===== config.mk =====
export PLATFORM = ihp-sg13g2
export DESIGN_NAME = vga_axil_slave_ctrl_flat
export DESIGN_NICKNAME = d
export VERILOG_FILES = /design/src/rtl/vga_axil_slave_ctrl_if.sv /design/src/rtl/vga_axil_slave_ctrl.sv /design/src/flat_wrapper.sv
export SDC_FILE = /design/constraint.sdc
export NUM_CORES = 1
export LEC_CHECK = 0
export BUFFER_PORTS_ARGS = -buffer_cell sg13g2_buf_2
export CAP_MARGIN = 20
export CORE_ASPECT_RATIO = 0.9
export CORE_MARGIN = 25
export CORE_UTILIZATION = 35
export DETAILED_ROUTE_END_ITERATION = 7
export GPL_TIMING_DRIVEN = 0
export PLACE_DENSITY_LB_ADDON = 0.25
export SKIP_LAST_GASP = 1
export SLEW_MARGIN = 10
export SYNTH_ARGS = -nofsm -noshare
export SYNTH_HDL_FRONTEND = slang
export SYNTH_SLANG_ARGS = --single-unit

===== constraint.sdc =====
create_clock -name clk -period 6.4 [get_ports clk]
set_input_delay 0.32 -clock clk [delete_from_list [all_inputs] [get_ports clk]]
set_output_delay 0.32 -clock clk [all_outputs]
set_load 0.02 [all_outputs]

===== src/rtl/vga_axil_slave_ctrl_if.sv =====
// vga_axil_slave_ctrl_if: AXI4-Lite channel bundle between the interconnect and the VGA slave controller
interface vga_axil_slave_ctrl_if #(
  parameter int DATA_WIDTH = 32,
  parameter int ADDR_WIDTH = 32
);
  logic [ADDR_WIDTH-1:0]   awaddr;
  logic                    awvalid;
  logic                    awready;
  logic [DATA_WIDTH-1:0]   wdata;
  logic [DATA_WIDTH/8-1:0] wstrb;
  logic                    wvalid;
  logic                    wready;
  logic [1:0]              bresp;
  logic                    bvalid;
  logic                    bready;
  logic [ADDR_WIDTH-1:0]   araddr;
  logic                    arvalid;
  logic                    arready;
  logic [DATA_WIDTH-1:0]   rdata;
  logic [1:0]              rresp;
  logic                    rvalid;
  logic                    rready;
  modport master (
    output awaddr, awvalid, wdata, wstrb, wvalid, bready, araddr, arvalid, rready,
    input  awready, wready, bresp, bvalid, arready, rdata, rresp, rvalid
  );
  modport slave (
    input  awaddr, awvalid, wdata, wstrb, wvalid, bready, araddr, arvalid, rready,
    output awready, wready, bresp, bvalid, arready, rdata, rresp, rvalid
  );
endinterface


===== src/rtl/vga_axil_slave_ctrl.sv =====
// vga_axil_slave_ctrl: AXI4-Lite slave to word-addressed native port with independent write/read FSMs
module vga_axil_slave_ctrl #(
  parameter int AXIL_DATA_WIDTH   = 32,
  parameter int AXIL_ADDR_WIDTH   = 32,
  parameter int NATIVE_ADDR_WIDTH = 10,
  parameter int ADDR_LIMIT        = 1024,
  parameter int READ_LATENCY      = 1
) (
  input  logic                         clk,
  input  logic                         arst,
  vga_axil_slave_ctrl_if.slave         axil,
  output logic                         write_en,
  output logic [NATIVE_ADDR_WIDTH-1:0] addr_write,
  output logic [AXIL_DATA_WIDTH-1:0]   data2native,
  output logic [AXIL_DATA_WIDTH/8-1:0] strb2native,
  output logic                         read_en,
  output logic [NATIVE_ADDR_WIDTH-1:0] addr_read,
  input  logic [AXIL_DATA_WIDTH-1:0]   native_rdata
);
  localparam int OFFSET = $clog2(AXIL_DATA_WIDTH/8);
  localparam logic [AXIL_ADDR_WIDTH-1:0] LIMIT = AXIL_ADDR_WIDTH'(ADDR_LIMIT);
  localparam logic [2:0] LAT = 3'(READ_LATENCY);
  typedef enum logic [1:0] {W_IDLE, W_EXEC, W_RESP} w_state_t;
  typedef enum logic [1:0] {R_IDLE, R_WAIT, R_RESP} r_state_t;
  w_state_t w_state, w_next;
  r_state_t r_state, r_next;
  logic [AXIL_ADDR_WIDTH-1:0] aw_word, ar_word;
  logic aw_bad, ar_bad, aw_hs, w_hs, ar_hs, aw_done, w_done, w_go, w_err, r_err, r_hit;
  logic [2:0] r_cnt;
  always_comb begin
    aw_word = axil.awaddr >> OFFSET;
    ar_word = axil.araddr >> OFFSET;
    aw_bad  = (axil.awaddr[OFFSET-1:0] != '0) || (aw_word >= LIMIT);
    ar_bad  = (axil.araddr[OFFSET-1:0] != '0) || (ar_word >= LIMIT);
    aw_hs   = axil.awvalid && axil.awready;
    w_hs    = axil.wvalid && axil.wready;
    ar_hs   = axil.arvalid && axil.arready;
    w_go    = (w_state == W_IDLE) && (aw_done || aw_hs) && (w_done || w_hs);
    r_hit   = (r_state == R_WAIT) && (r_cnt == LAT);
  end
  always_ff @(posedge clk or posedge arst)
    if (arst) w_state <= W_IDLE;
    else w_state <= w_next;
  always_comb
    w_next = (w_state == W_IDLE) ? (w_go ? W_EXEC : W_IDLE) :
             (w_state == W_EXEC) ? W_RESP :
             (axil.bready ? W_IDLE : W_RESP);
  always_comb begin
    axil.awready = (w_state == W_IDLE) && !aw_done;
    axil.wready  = (w_state == W_IDLE) && !w_done;
    write_en     = (w_state == W_EXEC) && !w_err;
    axil.bvalid  = (w_state == W_RESP);
    axil.bresp   = (axil.bvalid && w_err) ? 2'b10 : 2'b00;
  end
  // Either channel may land first; the done flags remember which one already did.
  always_ff @(posedge clk or posedge arst)
    if (arst) begin
      aw_done     <= 1'b0;
      w_done      <= 1'b0;
      w_err       <= 1'b0;
      addr_write  <= '0;
      data2native <= '0;
      strb2native <= '0;
    end else begin
      if (aw_hs) begin
        aw_done    <= 1'b1;
        w_err      <= aw_bad;
        addr_write <= aw_word[NATIVE_ADDR_WIDTH-1:0];
      end
      if (w_hs) begin
        w_done      <= 1'b1;
        data2native <= axil.wdata;
        strb2native <= axil.wstrb;
      end
      if (w_go) begin
        aw_done <= 1'b0;
        w_done  <= 1'b0;
      end
    end
  always_ff @(posedge clk or posedge arst)
    if (arst) r_state <= R_IDLE;
    else r_state <= r_next;
  always_comb
    r_next = (r_state == R_IDLE) ? (axil.arvalid ? R_WAIT : R_IDLE) :
             (r_state == R_WAIT) ? (r_hit ? R_RESP : R_WAIT) :
             (axil.rready ? R_IDLE : R_RESP);
  always_comb begin
    axil.arready = (r_state == R_IDLE);
    read_en      = (r_state == R_WAIT) && (r_cnt == 3'd0) && !r_err;
    axil.rvalid  = (r_state == R_RESP);
    axil.rresp   = (axil.rvalid && r_err) ? 2'b10 : 2'b00;
  end
  // r_cnt == 0 is the read_en cycle; native data is taken when it reaches the latency.
  always_ff @(posedge clk or posedge arst)
    if (arst) begin
      r_err      <= 1'b0;
      r_cnt      <= 3'd0;
      addr_read  <= '0;
      axil.rdata <= '0;
    end else begin
      if (ar_hs) begin
        r_err     <= ar_bad;
        r_cnt     <= 3'd0;
        addr_read <= ar_word[NATIVE_ADDR_WIDTH-1:0];
      end else if (r_state == R_WAIT) r_cnt <= r_cnt + 3'd1;
      if (r_hit) axil.rdata <= r_err ? '0 : native_rdata;
    end
endmodule

===== src/flat_wrapper.sv =====
// flat-port wrapper written by rule: the top's interface ports become plain ports
module vga_axil_slave_ctrl_flat 
#(
  parameter int AXIL_DATA_WIDTH   = 32,
  parameter int AXIL_ADDR_WIDTH   = 32,
  parameter int NATIVE_ADDR_WIDTH = 10,
  parameter int ADDR_LIMIT        = 1024,
  parameter int READ_LATENCY      = 1
)
  (clk, arst, write_en, addr_write, data2native, strb2native, read_en, addr_read, native_rdata, axil_awaddr, axil_awvalid, axil_wdata, axil_wstrb, axil_wvalid, axil_bready, axil_araddr, axil_arvalid, axil_rready, axil_awready, axil_wready, axil_bresp, axil_bvalid, axil_arready, axil_rdata, axil_rresp, axil_rvalid);
  vga_axil_slave_ctrl_if axil_i ();
  input  logic clk;
  input  logic arst;
  output logic write_en;
  output logic [NATIVE_ADDR_WIDTH-1:0] addr_write;
  output logic [AXIL_DATA_WIDTH-1:0] data2native;
  output logic [AXIL_DATA_WIDTH/8-1:0] strb2native;
  output logic read_en;
  output logic [NATIVE_ADDR_WIDTH-1:0] addr_read;
  input  logic [AXIL_DATA_WIDTH-1:0] native_rdata;
  input wire logic [$bits(axil_i.awaddr)-1:0] axil_awaddr;
  input wire logic [$bits(axil_i.awvalid)-1:0] axil_awvalid;
  input wire logic [$bits(axil_i.wdata)-1:0] axil_wdata;
  input wire logic [$bits(axil_i.wstrb)-1:0] axil_wstrb;
  input wire logic [$bits(axil_i.wvalid)-1:0] axil_wvalid;
  input wire logic [$bits(axil_i.bready)-1:0] axil_bready;
  input wire logic [$bits(axil_i.araddr)-1:0] axil_araddr;
  input wire logic [$bits(axil_i.arvalid)-1:0] axil_arvalid;
  input wire logic [$bits(axil_i.rready)-1:0] axil_rready;
  output wire logic [$bits(axil_i.awready)-1:0] axil_awready;
  output wire logic [$bits(axil_i.wready)-1:0] axil_wready;
  output wire logic [$bits(axil_i.bresp)-1:0] axil_bresp;
  output wire logic [$bits(axil_i.bvalid)-1:0] axil_bvalid;
  output wire logic [$bits(axil_i.arready)-1:0] axil_arready;
  output wire logic [$bits(axil_i.rdata)-1:0] axil_rdata;
  output wire logic [$bits(axil_i.rresp)-1:0] axil_rresp;
  output wire logic [$bits(axil_i.rvalid)-1:0] axil_rvalid;
  assign axil_i.awaddr = axil_awaddr;
  assign axil_i.awvalid = axil_awvalid;
  assign axil_i.wdata = axil_wdata;
  assign axil_i.wstrb = axil_wstrb;
  assign axil_i.wvalid = axil_wvalid;
  assign axil_i.bready = axil_bready;
  assign axil_i.araddr = axil_araddr;
  assign axil_i.arvalid = axil_arvalid;
  assign axil_i.rready = axil_rready;
  assign axil_awready = axil_i.awready;
  assign axil_wready = axil_i.wready;
  assign axil_bresp = axil_i.bresp;
  assign axil_bvalid = axil_i.bvalid;
  assign axil_arready = axil_i.arready;
  assign axil_rdata = axil_i.rdata;
  assign axil_rresp = axil_i.rresp;
  assign axil_rvalid = axil_i.rvalid;
  vga_axil_slave_ctrl #(.AXIL_DATA_WIDTH(AXIL_DATA_WIDTH), .AXIL_ADDR_WIDTH(AXIL_ADDR_WIDTH), .NATIVE_ADDR_WIDTH(NATIVE_ADDR_WIDTH), .ADDR_LIMIT(ADDR_LIMIT), .READ_LATENCY(READ_LATENCY)) u_core (.clk(clk), .arst(arst), .axil(axil_i), .write_en(write_en), .addr_write(addr_write), .data2native(data2native), .strb2native(strb2native), .read_en(read_en), .addr_read(addr_read), .native_rdata(native_rdata));
endmodule

==> results of run 1 <==
-- state kept, by name, indices dropped and copies added, names as in the netlist --
register / count
u_core.w_done: 1
u_core.r_state: 2
u_core.w_state: 2
u_core.strb2native: 4
u_core.axil.rdata: 32
u_core.addr_read: 10
u_core.r_cnt: 3
u_core.addr_write: 10
u_core.w_err: 1
u_core.aw_done: 1
u_core.r_err: 1
u_core.data2native: 32
-- power breakdown --
part,switching [W],internal (W),total (W)
Sequential,0.0000760,0.00112,0.00119
Clock,0.000185,0.000380,0.000566
Combinational,0.000309,0.000359,0.000668
-- stage by stage --
stage | cell area (µm²) | worst slack (ns) | hold WS, ns
after global routing | 10900 | 4.84 | 0.137
after detailed placement | 10000 | 4.84 | 0.304
after CTS | 10900 | 4.95 | 0.139
after global placement | 9830 | 3.49 | 0.302
after floorplan | 7700 | 4.17 | 0.284
final | 10900 | 4.95 | 0.157
-- final cells by class --
type                       count  area, µm²  share of cell area [%]
timing repair buffer         265       2350                    21.6
tie                            2       14.5                   0.134
inverter                       8       43.5                   0.401
multi-input combinational    176       2460                    22.7
clock inverter                13       70.8                   0.651
sequential                    99       4850                    44.6
clock buffer                  17        749                    6.89
buffer                        17        328                    3.02
-- cell usage after synthesis (all sizes together) --
cell type,instances,share of area (%)
mux2,89,21
o21ai,6,0.71
nor3,4,0.66
dlygate4sd1,2,0.38
dfrbpq,99,63
a22oi,2,0.28
inv,8,0.57
nand2,4,0.38
or2,2,0.26
nor2b,35,4.1
nand2b,3,0.35
tielo,1,0.094
nor2,8,0.80
a21oi,4,0.47
and2,2,0.24
nor4,12,1.7
buf,15,3.9
and4,5,0.94
-- layout by cell type (no fill, tap or decap), drive strengths merged --
cell type,n
nor3,4
and2,2
dfrbpq,99
o21ai,6
nor2,8
inv,21
or2,2
a22oi,2
dlygate4sd1,2
and4,5
a21oi,4
nand2,4
buf,297
mux2,89
nor2b,35
nand2b,3
tielo,2
nor4,12
-- cells by family (layout without fill, tap and decap cells) --
group,Yosys count,count (layout),share of synthesized area (%)
flip-flops,99,99,63.1
other,1,2,0.0944
multiplexers,89,89,21.1
AO/OA/AOI/OAI,12,12,1.46
buffers and inverters,25,320,4.84
AND/OR/NAND/NOR,75,75,9.46
-- critical path, delay by kind of cell (launching register included) --
| family | cells | cell delay, ns |
|---|---|---|
| buf+inv | 3 | 0.37 |
| flops | 1 | 0.18 |
| simple gates | 2 | 0.29 |
-- worst max path at each step --
stage | from | endpoint | slack [ns] | cells past startpoint
after floorplan | arst | u_core.addr_read[0]$_DFFE_PP0P_ | 4.17 | 1
after global placement | arst | u_core.axil.rdata[7]$_DFFE_PP0P_ | 3.49 | 2
after detailed placement | arst | u_core.data2native[23]$_DFFE_PP0P_ | 4.84 | 6
after CTS | u_core.r_state[1]$_DFF_PP0_ | read_en | 4.95 | 5
after global routing | u_core.r_state[1]$_DFF_PP0_ | read_en | 4.84 | 5
final | u_core.r_state[1]$_DFF_PP0_ | read_en | 4.95 | 5
-- routing by layer --
layer   part of all wire, %  track usage (%)  routed length [µm]  vias to the layer above
Metal1                    -                -                   -                     1707
Metal2                   52             15.8               10400                     1435
Metal3                   48             11.5                9640                       28
Metal5                    0                0                   0                        -
Metal4                 0.57                0                 115                        0
==> qor.yml, run 1 <==
finalMaxSlewViolations: 0
dp_hpwl_um: 16900
clkLatencyLatePin_ns: 0.30
dp_cells: 567
grt_usage_pct: 6.72
slowest_stage: "dfrbpq_1"
cts_buffers: 17
cp_data_required_time_ns: 6.08
ios: 238
grt_pass1_vias: 3578
path_max_fanout: 8
detail-route-antenna-nets: 0
synth.avg_cell_area_um2: 25.6
cts-hold-fix-buffers: 0
worstSetupEndpointType: "output port"
die_w_um: 206
drive_above_1_share_pct: 45.4
rows: 36
min_delay_path_depth: 2
leakage_nw: 735
fillers: 1162
first_pass_iters: 4
power_w: 0.00243
fp.dieArea_um2: 39300
fin_setup_tns_ns: 0
postCtsSetupBuffers: 0
cts.clk_slew.worst_paths_ns: 0.03
grt_max_degree: 17
ctsResizeCount: 0
start_util_pct: 36.3
critPathMaxStageDelay_ns: 0.18
diodes: 0
wirelength_um: 20100
clock_skew_ns: 0.00218
setup_viol: 0
start_kind: "flop"
final_util_pct: 51.4
root_buffer: "buf_8"
final-instance-count-excl-fill: 597
die_h_um: 191
drv_fanout: 1
period_share_pct: 22.7
tap_cells: 0
wl_per_cell_um: 33.7
num_vias: 3170
ys_ff_latch: 99
outcome: "finished with violations"
coreArea_um2: 21200
finalNetCount: 725
rr_startpoint: "u_core.w_state[0]$_DFF_PP0_"
maxSlewHeadroom_pct: 89.7
rsz0062_at_grt: "no"
r2r_slack_ns: 5.00
rr_endpoint: "u_core.data2native[31]$_DFFE_PP0P_"
htreeDepth: 4
gp_congestion: 0.626
synthDistinctLibCells: 25
drtIter0Drc: 165
area_growth_pct: 41.3
path_class: "flop to output port"
maxCapViolations: 0
failed_checks: "max-fanout violations"
portBuffers: 235
drc: 0
final_hold_viol_count: 0
netlist_instances: 301
power_density_nw_per_um2: 223
worstMarginPinSlew_ns: 0.257
yosys_warnings: 1
synth_seq_area_share_pct: 63.1
hold_end: "u_core.w_state[1]$_DFF_PP0_"
min_path_type: "input port to flop"
cp_cell_sequence: "buf_8 > buf_1 > nand2b_1 > nor4_1 > buf_2"
syn_area_um2: 7690
fin_crit_ns: 1.45
fmax_mhz: 688
antenna_found_initial: 0
ir_drop_v: 0.00281
grt_overflow: 0
reg2reg_depth: 7
clock_sinks: 99
vias_per_cell: 5.31
worst_hold_startpoint: "axil_bready"
cts_tree: "built"
grt_pass1_wl_um: 28400
cts.path.max_buffers: 2
cp.arrival_ns: 1.13
Power figures use the tool's default switching activity.
==> run 2: changes to the inputs <==
clock period = 1.5 ns   (was 6.4 ns; I/O delays follow)
==> run 2 against run 1 <==
The run still ends with max-fanout violations unresolved. Design area rose by 8.8%. Sequential share of layout area decreased by 3.6 points. Clock power increased to 4.3 times the previous value. Power increased to 4.3 times the previous value. Die area is the same. Global-route usage increased by 0.55 points. Clock skew about the same. First-iteration DRC count is 24% lower. Final cell count grew 9.7%. Sequential power grew to 4.3 times the previous value. Critical path type is now flop to flop. Highest routed layer unchanged.
==> qor.yml, run 2 (synthesis gave the netlist of run 1 again) <==
diodes: 0
metal2Wirelength_um: 11500
power_w: 0.0105
finalNetCount: 783
num_vias: 3451
coreArea_um2: 21200
htreeDepth: 4
slowest_stage: "dfrbpq_1"
reg2reg_depth: 7
root_buffer: "buf_8"
fin_setup_tns_ns: 0
leakage_nw: 696
ir_drop_v: 0.00728
gp_congestion: 0.626
portBuffers: 235
dr_wl_metal3_um: 9750
clock_sinks: 99
cts.clk_slew.worst_paths_ns: 0.03
place_ws_ns: 0.0834
antenna_found_initial: 0
path_max_fanout: 8
start_kind: "flop"
rows: 36
vias_per_cell: 5.27
first_pass_iters: 4
period_share_pct: 93.8
cp-startpoint: "u_core.w_state[0]$_DFF_PP0_"
drtIter0Drc: 126
drv_fanout: 1
crit_buf_inv: 4
maxCapViolations: 0
clkLatencyLatePin_ns: 0.30
crit_end: "u_core.data2native[26]$_DFFE_PP0P_"
fmax_mhz: 711
grt_pass1_vias: 3930
die_h_um: 191
area_growth_pct: 53.8
dp_hpwl_um: 17100
tap_cells: 0
drc: 0
wl_per_cell_um: 32.6
cts_buffers: 17
cp_cell_sequence: "nor3_2 > nand2_1 > buf_4 > buf_1 > buf_4 > buf_1 > mux2_1"
cp_top_family: "buffers and inverters"
maxSlewHeadroom_pct: 90.2
setup_viol: 0
r2r_slack_ns: 0.09
reg_top3: "u_core.axil.rdata: 32 flops, u_core.data2native: 32 flops"
fp.dieArea_um2: 39300
postCtsSetupBuffers: 0
min_path_type: "input port to flop"
final_hold_viol_count: 0
wirelength_um: 21400
worst-path-stages: 7
clock_skew_ns: 0.00212
worstMarginPinSlew_ns: 0.246
detail-route-antenna-nets: 0
rr_startpoint: "u_core.w_state[0]$_DFF_PP0_"
critPathMaxStageDelay_ns: 0.25
outcome: "finished with violations"
cp_data_required_time_ns: 1.68
final_cell_mix: "235 x buf_2, 99 x dfrbpq_1, 85 x mux2_1"
setup_slack_ns: 0.0929
worstSetupEndpointType: "flop"
grt_usage_pct: 7.27
drive_above_1_share_pct: 41.5
failed_checks: "max-fanout violations"
finalMaxSlewViolations: 0
cp.arrival_ns: 1.58
final_common_cell: "buf_2"
grt_pass1_wl_um: 30900
grt_max_degree: 17
path_class: "flop to flop"
die_w_um: 206
ios: 238
cts_tree: "built"
cts.path.max_buffers: 2
fin_crit_ns: 1.41
top_layer_used: "Metal4"
power_density_nw_per_um2: 887
start_util_pct: 36.3
rr_endpoint: "u_core.data2native[26]$_DFFE_PP0P_"
grt_overflow: 0
rsz0062_at_grt: "no"
dr_wl_metal4_um: 146
[run 2: final cells by class]
| type | count | area [µm²] |
|---|---|---|
| clock inverters | 13 | 70.8 |
| fillers | 1088 | 9340 |
| flip-flops and latches | 99 | 4850 |
| multi-input cells | 176 | 2460 |
| clock buffers | 17 | 749 |
| inverters | 8 | 45.4 |
| repair buffers | 323 | 3310 |
| plain buffers | 17 | 328 |
| tie cells | 2 | 14.5 |
[run 2: per-stage QoR]
| stage | cells | area, µm² | hold WS, ns | util, % |
|---|---|---|---|---|
| global route | 655 | 11800 | 0.00232 | 55.9 |
| CTS | 655 | 11800 | 0.00543 | 55.9 |
| finish | 655 | 11800 | 0.0214 | 55.9 |
| detailed placement | 566 | 10000 | 0.216 | 47.5 |
| floorplan | 302 | 7700 | 0.152 | - |
| global placement | 537 | 9830 | 0.214 | 46.5 |
[run 2: metal layers]
metal	vias up	GRT usage (%)
Metal1	1835	-
Metal2	1588	17.8
Metal3	28	11.9
Metal4	0	0
Metal5	-	0
[run 2: report_power, final]
part	total [W]	switching [W]	internal, W
clock network	0.00243	0.000804	0.00162
logic	0.00296	0.00135	0.00161
registers	0.00510	0.000329	0.00477
total	0.0105	0.00248	0.00800
[run 2: worst min-delay path by stage]
stage               slack (ns)             from                          endpoint  depth (start not counted)
floorplan                 0.15      axil_bready       u_core.w_state[1]$_DFF_PP0_                          1
global placement          0.21      axil_bready       u_core.w_state[1]$_DFF_PP0_                          2
detailed placement        0.22      axil_bready       u_core.w_state[1]$_DFF_PP0_                          2
CTS                      0.005     axil_awvalid       u_core.w_state[0]$_DFF_PP0_                          3
global route             0.002  native_rdata[2]  u_core.axil.rdata[2]$_DFFE_PP0P_                          3
finish                    0.02     axil_awvalid       u_core.w_state[0]$_DFF_PP0_                          3
[run 2: tightest hold or removal path: cells and delay by family]
kind / cells / cell delay [ns]
simple gates: 2 / 0.13
buf+inv: 1 / 0.07
[run 2: timing repair]
item | 4_1_cts | 5_1_grt
endpoints found under the hold margin | 59 | 0
resized for setup | 0 | 0
hold buffers | 59 | 0
==> run 3: changes to the inputs <==
CORE_UTILIZATION = 47   (was 35)
PLACE_DENSITY = 0.82   (was default)
PLACE_DENSITY_LB_ADDON = default   (was 0.25)
==> run 3 against run 2 <==
The run still ends with max-fanout violations unresolved. Design area is 2.1% higher. Sequential share of layout area is 0.86 points lower. Wire length grew 13%. Critical endpoint is now u_core.axil.rdata[15]$_DFFE_PP0P_. Largest cell class unchanged.
==> qor.yml, run 3 (synthesis gave the netlist of run 1 again) <==
slowest_stage: "mux2_1"
rows: 31
dr_wl_metal4_um: 774
dp_hpwl_um: 16500
outcome: "finished with violations"
metal2Wirelength_um: 13500
finalMaxSlewViolations: 0
cts.clk_slew.worst_paths_ns: 0.04
fillers: 576
grt_max_degree: 17
cts.path.max_buffers: 2
coreArea_um2: 15700
r2r_slack_ns: 0.11
grt_pass1_vias: 4058
clock_sinks: 99
detail-route-antenna-nets: 0
fin_crit_ns: 1.39
whs_ns: 0.0227
drc: 0
path_class: "flop to flop"
grt_pass1_wl_um: 33100
setup_viol: 0
critPathMaxStageDelay_ns: 0.21
period_share_pct: 92.6
cp.arrival_ns: 1.61
tap_cells: 0
ios: 238
vias_per_cell: 5.60
maxSlewHeadroom_pct: 89.3
fmax_mhz: 720
area_growth_pct: 57.0
start_kind: "flop"
min_path_type: "input port to flop"
cp_data_required_time_ns: 1.72
grt_overflow: 0
final_util_pct: 76.7
wirelength_um: 24100
post_dp_cell_area_um2: 10000
drtIter0Drc: 261
power_density_nw_per_um2: 809
setup_slack_ns: 0.112
root_buffer: "buf_4"
design_area_um2: 12100
die_h_um: 171
postCtsSetupBuffers: 0
die_w_um: 185
diodes: 0
reg2reg_depth: 8
cp_cell_sequence: "buf_8 > buf_1 > nor2_2 > and4_1 > buf_8 > buf_16 > buf_1 > mux2_1"
portBuffers: 235
worst_hold_startpoint: "native_rdata[27]"
maxCapViolations: 0
worstSetupEndpointType: "flop"
failed_checks: "max-fanout violations"
rr_startpoint: "u_core.r_state[1]$_DFF_PP0_"
htreeDepth: 4
start_util_pct: 48.8
dr_wl_metal3_um: 9780
hold_end: "u_core.axil.rdata[27]$_DFFE_PP0P_"
gp_congestion: 0.628
rsz0062_at_grt: "no"
cts_tree: "built"
clkLatencyLatePin_ns: 0.34
reg_top3: "u_core.axil.rdata: 32 flops, u_core.data2native: 32 flops"
antenna_found_initial: 0
clock_skew_ns: 0.00434
path_max_fanout: 8
fp.dieArea_um2: 31700
worstMarginPinSlew_ns: 0.268
min_delay_path_depth: 3
first_pass_iters: 4
num_vias: 3876
cts_buffers: 17
grt_usage_pct: 9.81
ir_drop_v: 0.00932
final_cell_mix: "238 x buf_2, 99 x dfrbpq_1, 96 x dlygate4sd3_1"
wl_per_cell_um: 34.8
drv_fanout: 1
finalNetCount: 820
leakage_nw: 362
place_ws_ns: 0.101
final_common_cell: "buf_2"
rr_endpoint: "u_core.axil.rdata[15]$_DFFE_PP0P_"
drive_above_1_share_pct: 39.7
final_hold_viol_count: 0
run 3: cell count changes in the layout (fill, tap and decap cells not counted), sizes merged:
cell and change:
dlygate4sd3 +37
run 3: worst max-delay path: cells and delay by family (launching register included):
| family | cells | cell delay [ns] |
|---|---|---|
| buffers and inverters | 5 | 0.60 |
| AND/OR/NAND/NOR | 2 | 0.27 |
| multiplexers | 1 | 0.21 |
| flip-flops | 1 | 0.19 |
run 3: what timing repair did:
action / in CTS / in global routing
setup endpoints to repair: 0 / 16
gates resized for setup: 0 / 3
endpoints found under the hold margin: 82 / 10
hold buffers: 86 / 10
run 3: routing by layer:
metal	vias up	track usage [%]	part of all wire [%]
Metal1	1905	-	-
Metal2	1855	26.3	56
Metal3	116	14.3	41
Metal4	0	0.158	3.2
Metal5	-	0	0
run 3: area by class of cell:
| cell class | count | area (µm²) | area share (%) |
|---|---|---|---|
| flip-flops and latches | 99 | 4850 | 40.2 |
| repair buffers | 360 | 3920 | 32.4 |
| multi-input cells | 176 | 2460 | 20.4 |
| clock buffers | 17 | 392 | 3.24 |
| plain buffers | 17 | 328 | 2.72 |
| clock inverters | 13 | 70.8 | 0.586 |
| inverters | 8 | 45.4 | 0.376 |
| tie cells | 2 | 14.5 | 0.120 |
run 3: power breakdown:
group          switching [W]  internal (W)
Sequential          0.000382       0.00476
Clock               0.000671      0.000831
Combinational        0.00145       0.00168
run 3: worst max-delay path by stage:
stage,start,endpoint,cells past startpoint
2_1_floorplan,arst,u_core.addr_read[0]$_DFFE_PP0P_,1
3_3_place_gp,arst,u_core.axil.rdata[11]$_DFFE_PP0P_,2
3_5_place_dp,u_core.w_state[1]$_DFF_PP0_,u_core.data2native[4]$_DFFE_PP0P_,7
4_1_cts,u_core.r_state[1]$_DFF_PP0_,u_core.axil.rdata[11]$_DFFE_PP0P_,8
5_1_grt,u_core.r_state[1]$_DFF_PP0_,u_core.axil.rdata[3]$_DFFE_PP0P_,8
6_report,u_core.r_state[1]$_DFF_PP0_,u_core.axil.rdata[15]$_DFFE_PP0P_,8
run 3: metrics by stage:
stage | power (W) | instances | setup TNS (ns)
floorplan | 0.00688 | 302 | 0
global placement | 0.00791 | 537 | -1.14
detailed placement | 0.00803 | 566 | 0
CTS | 0.00968 | 682 | 0
global route | 0.0102 | 692 | 0
finish | 0.00978 | 692 | 0
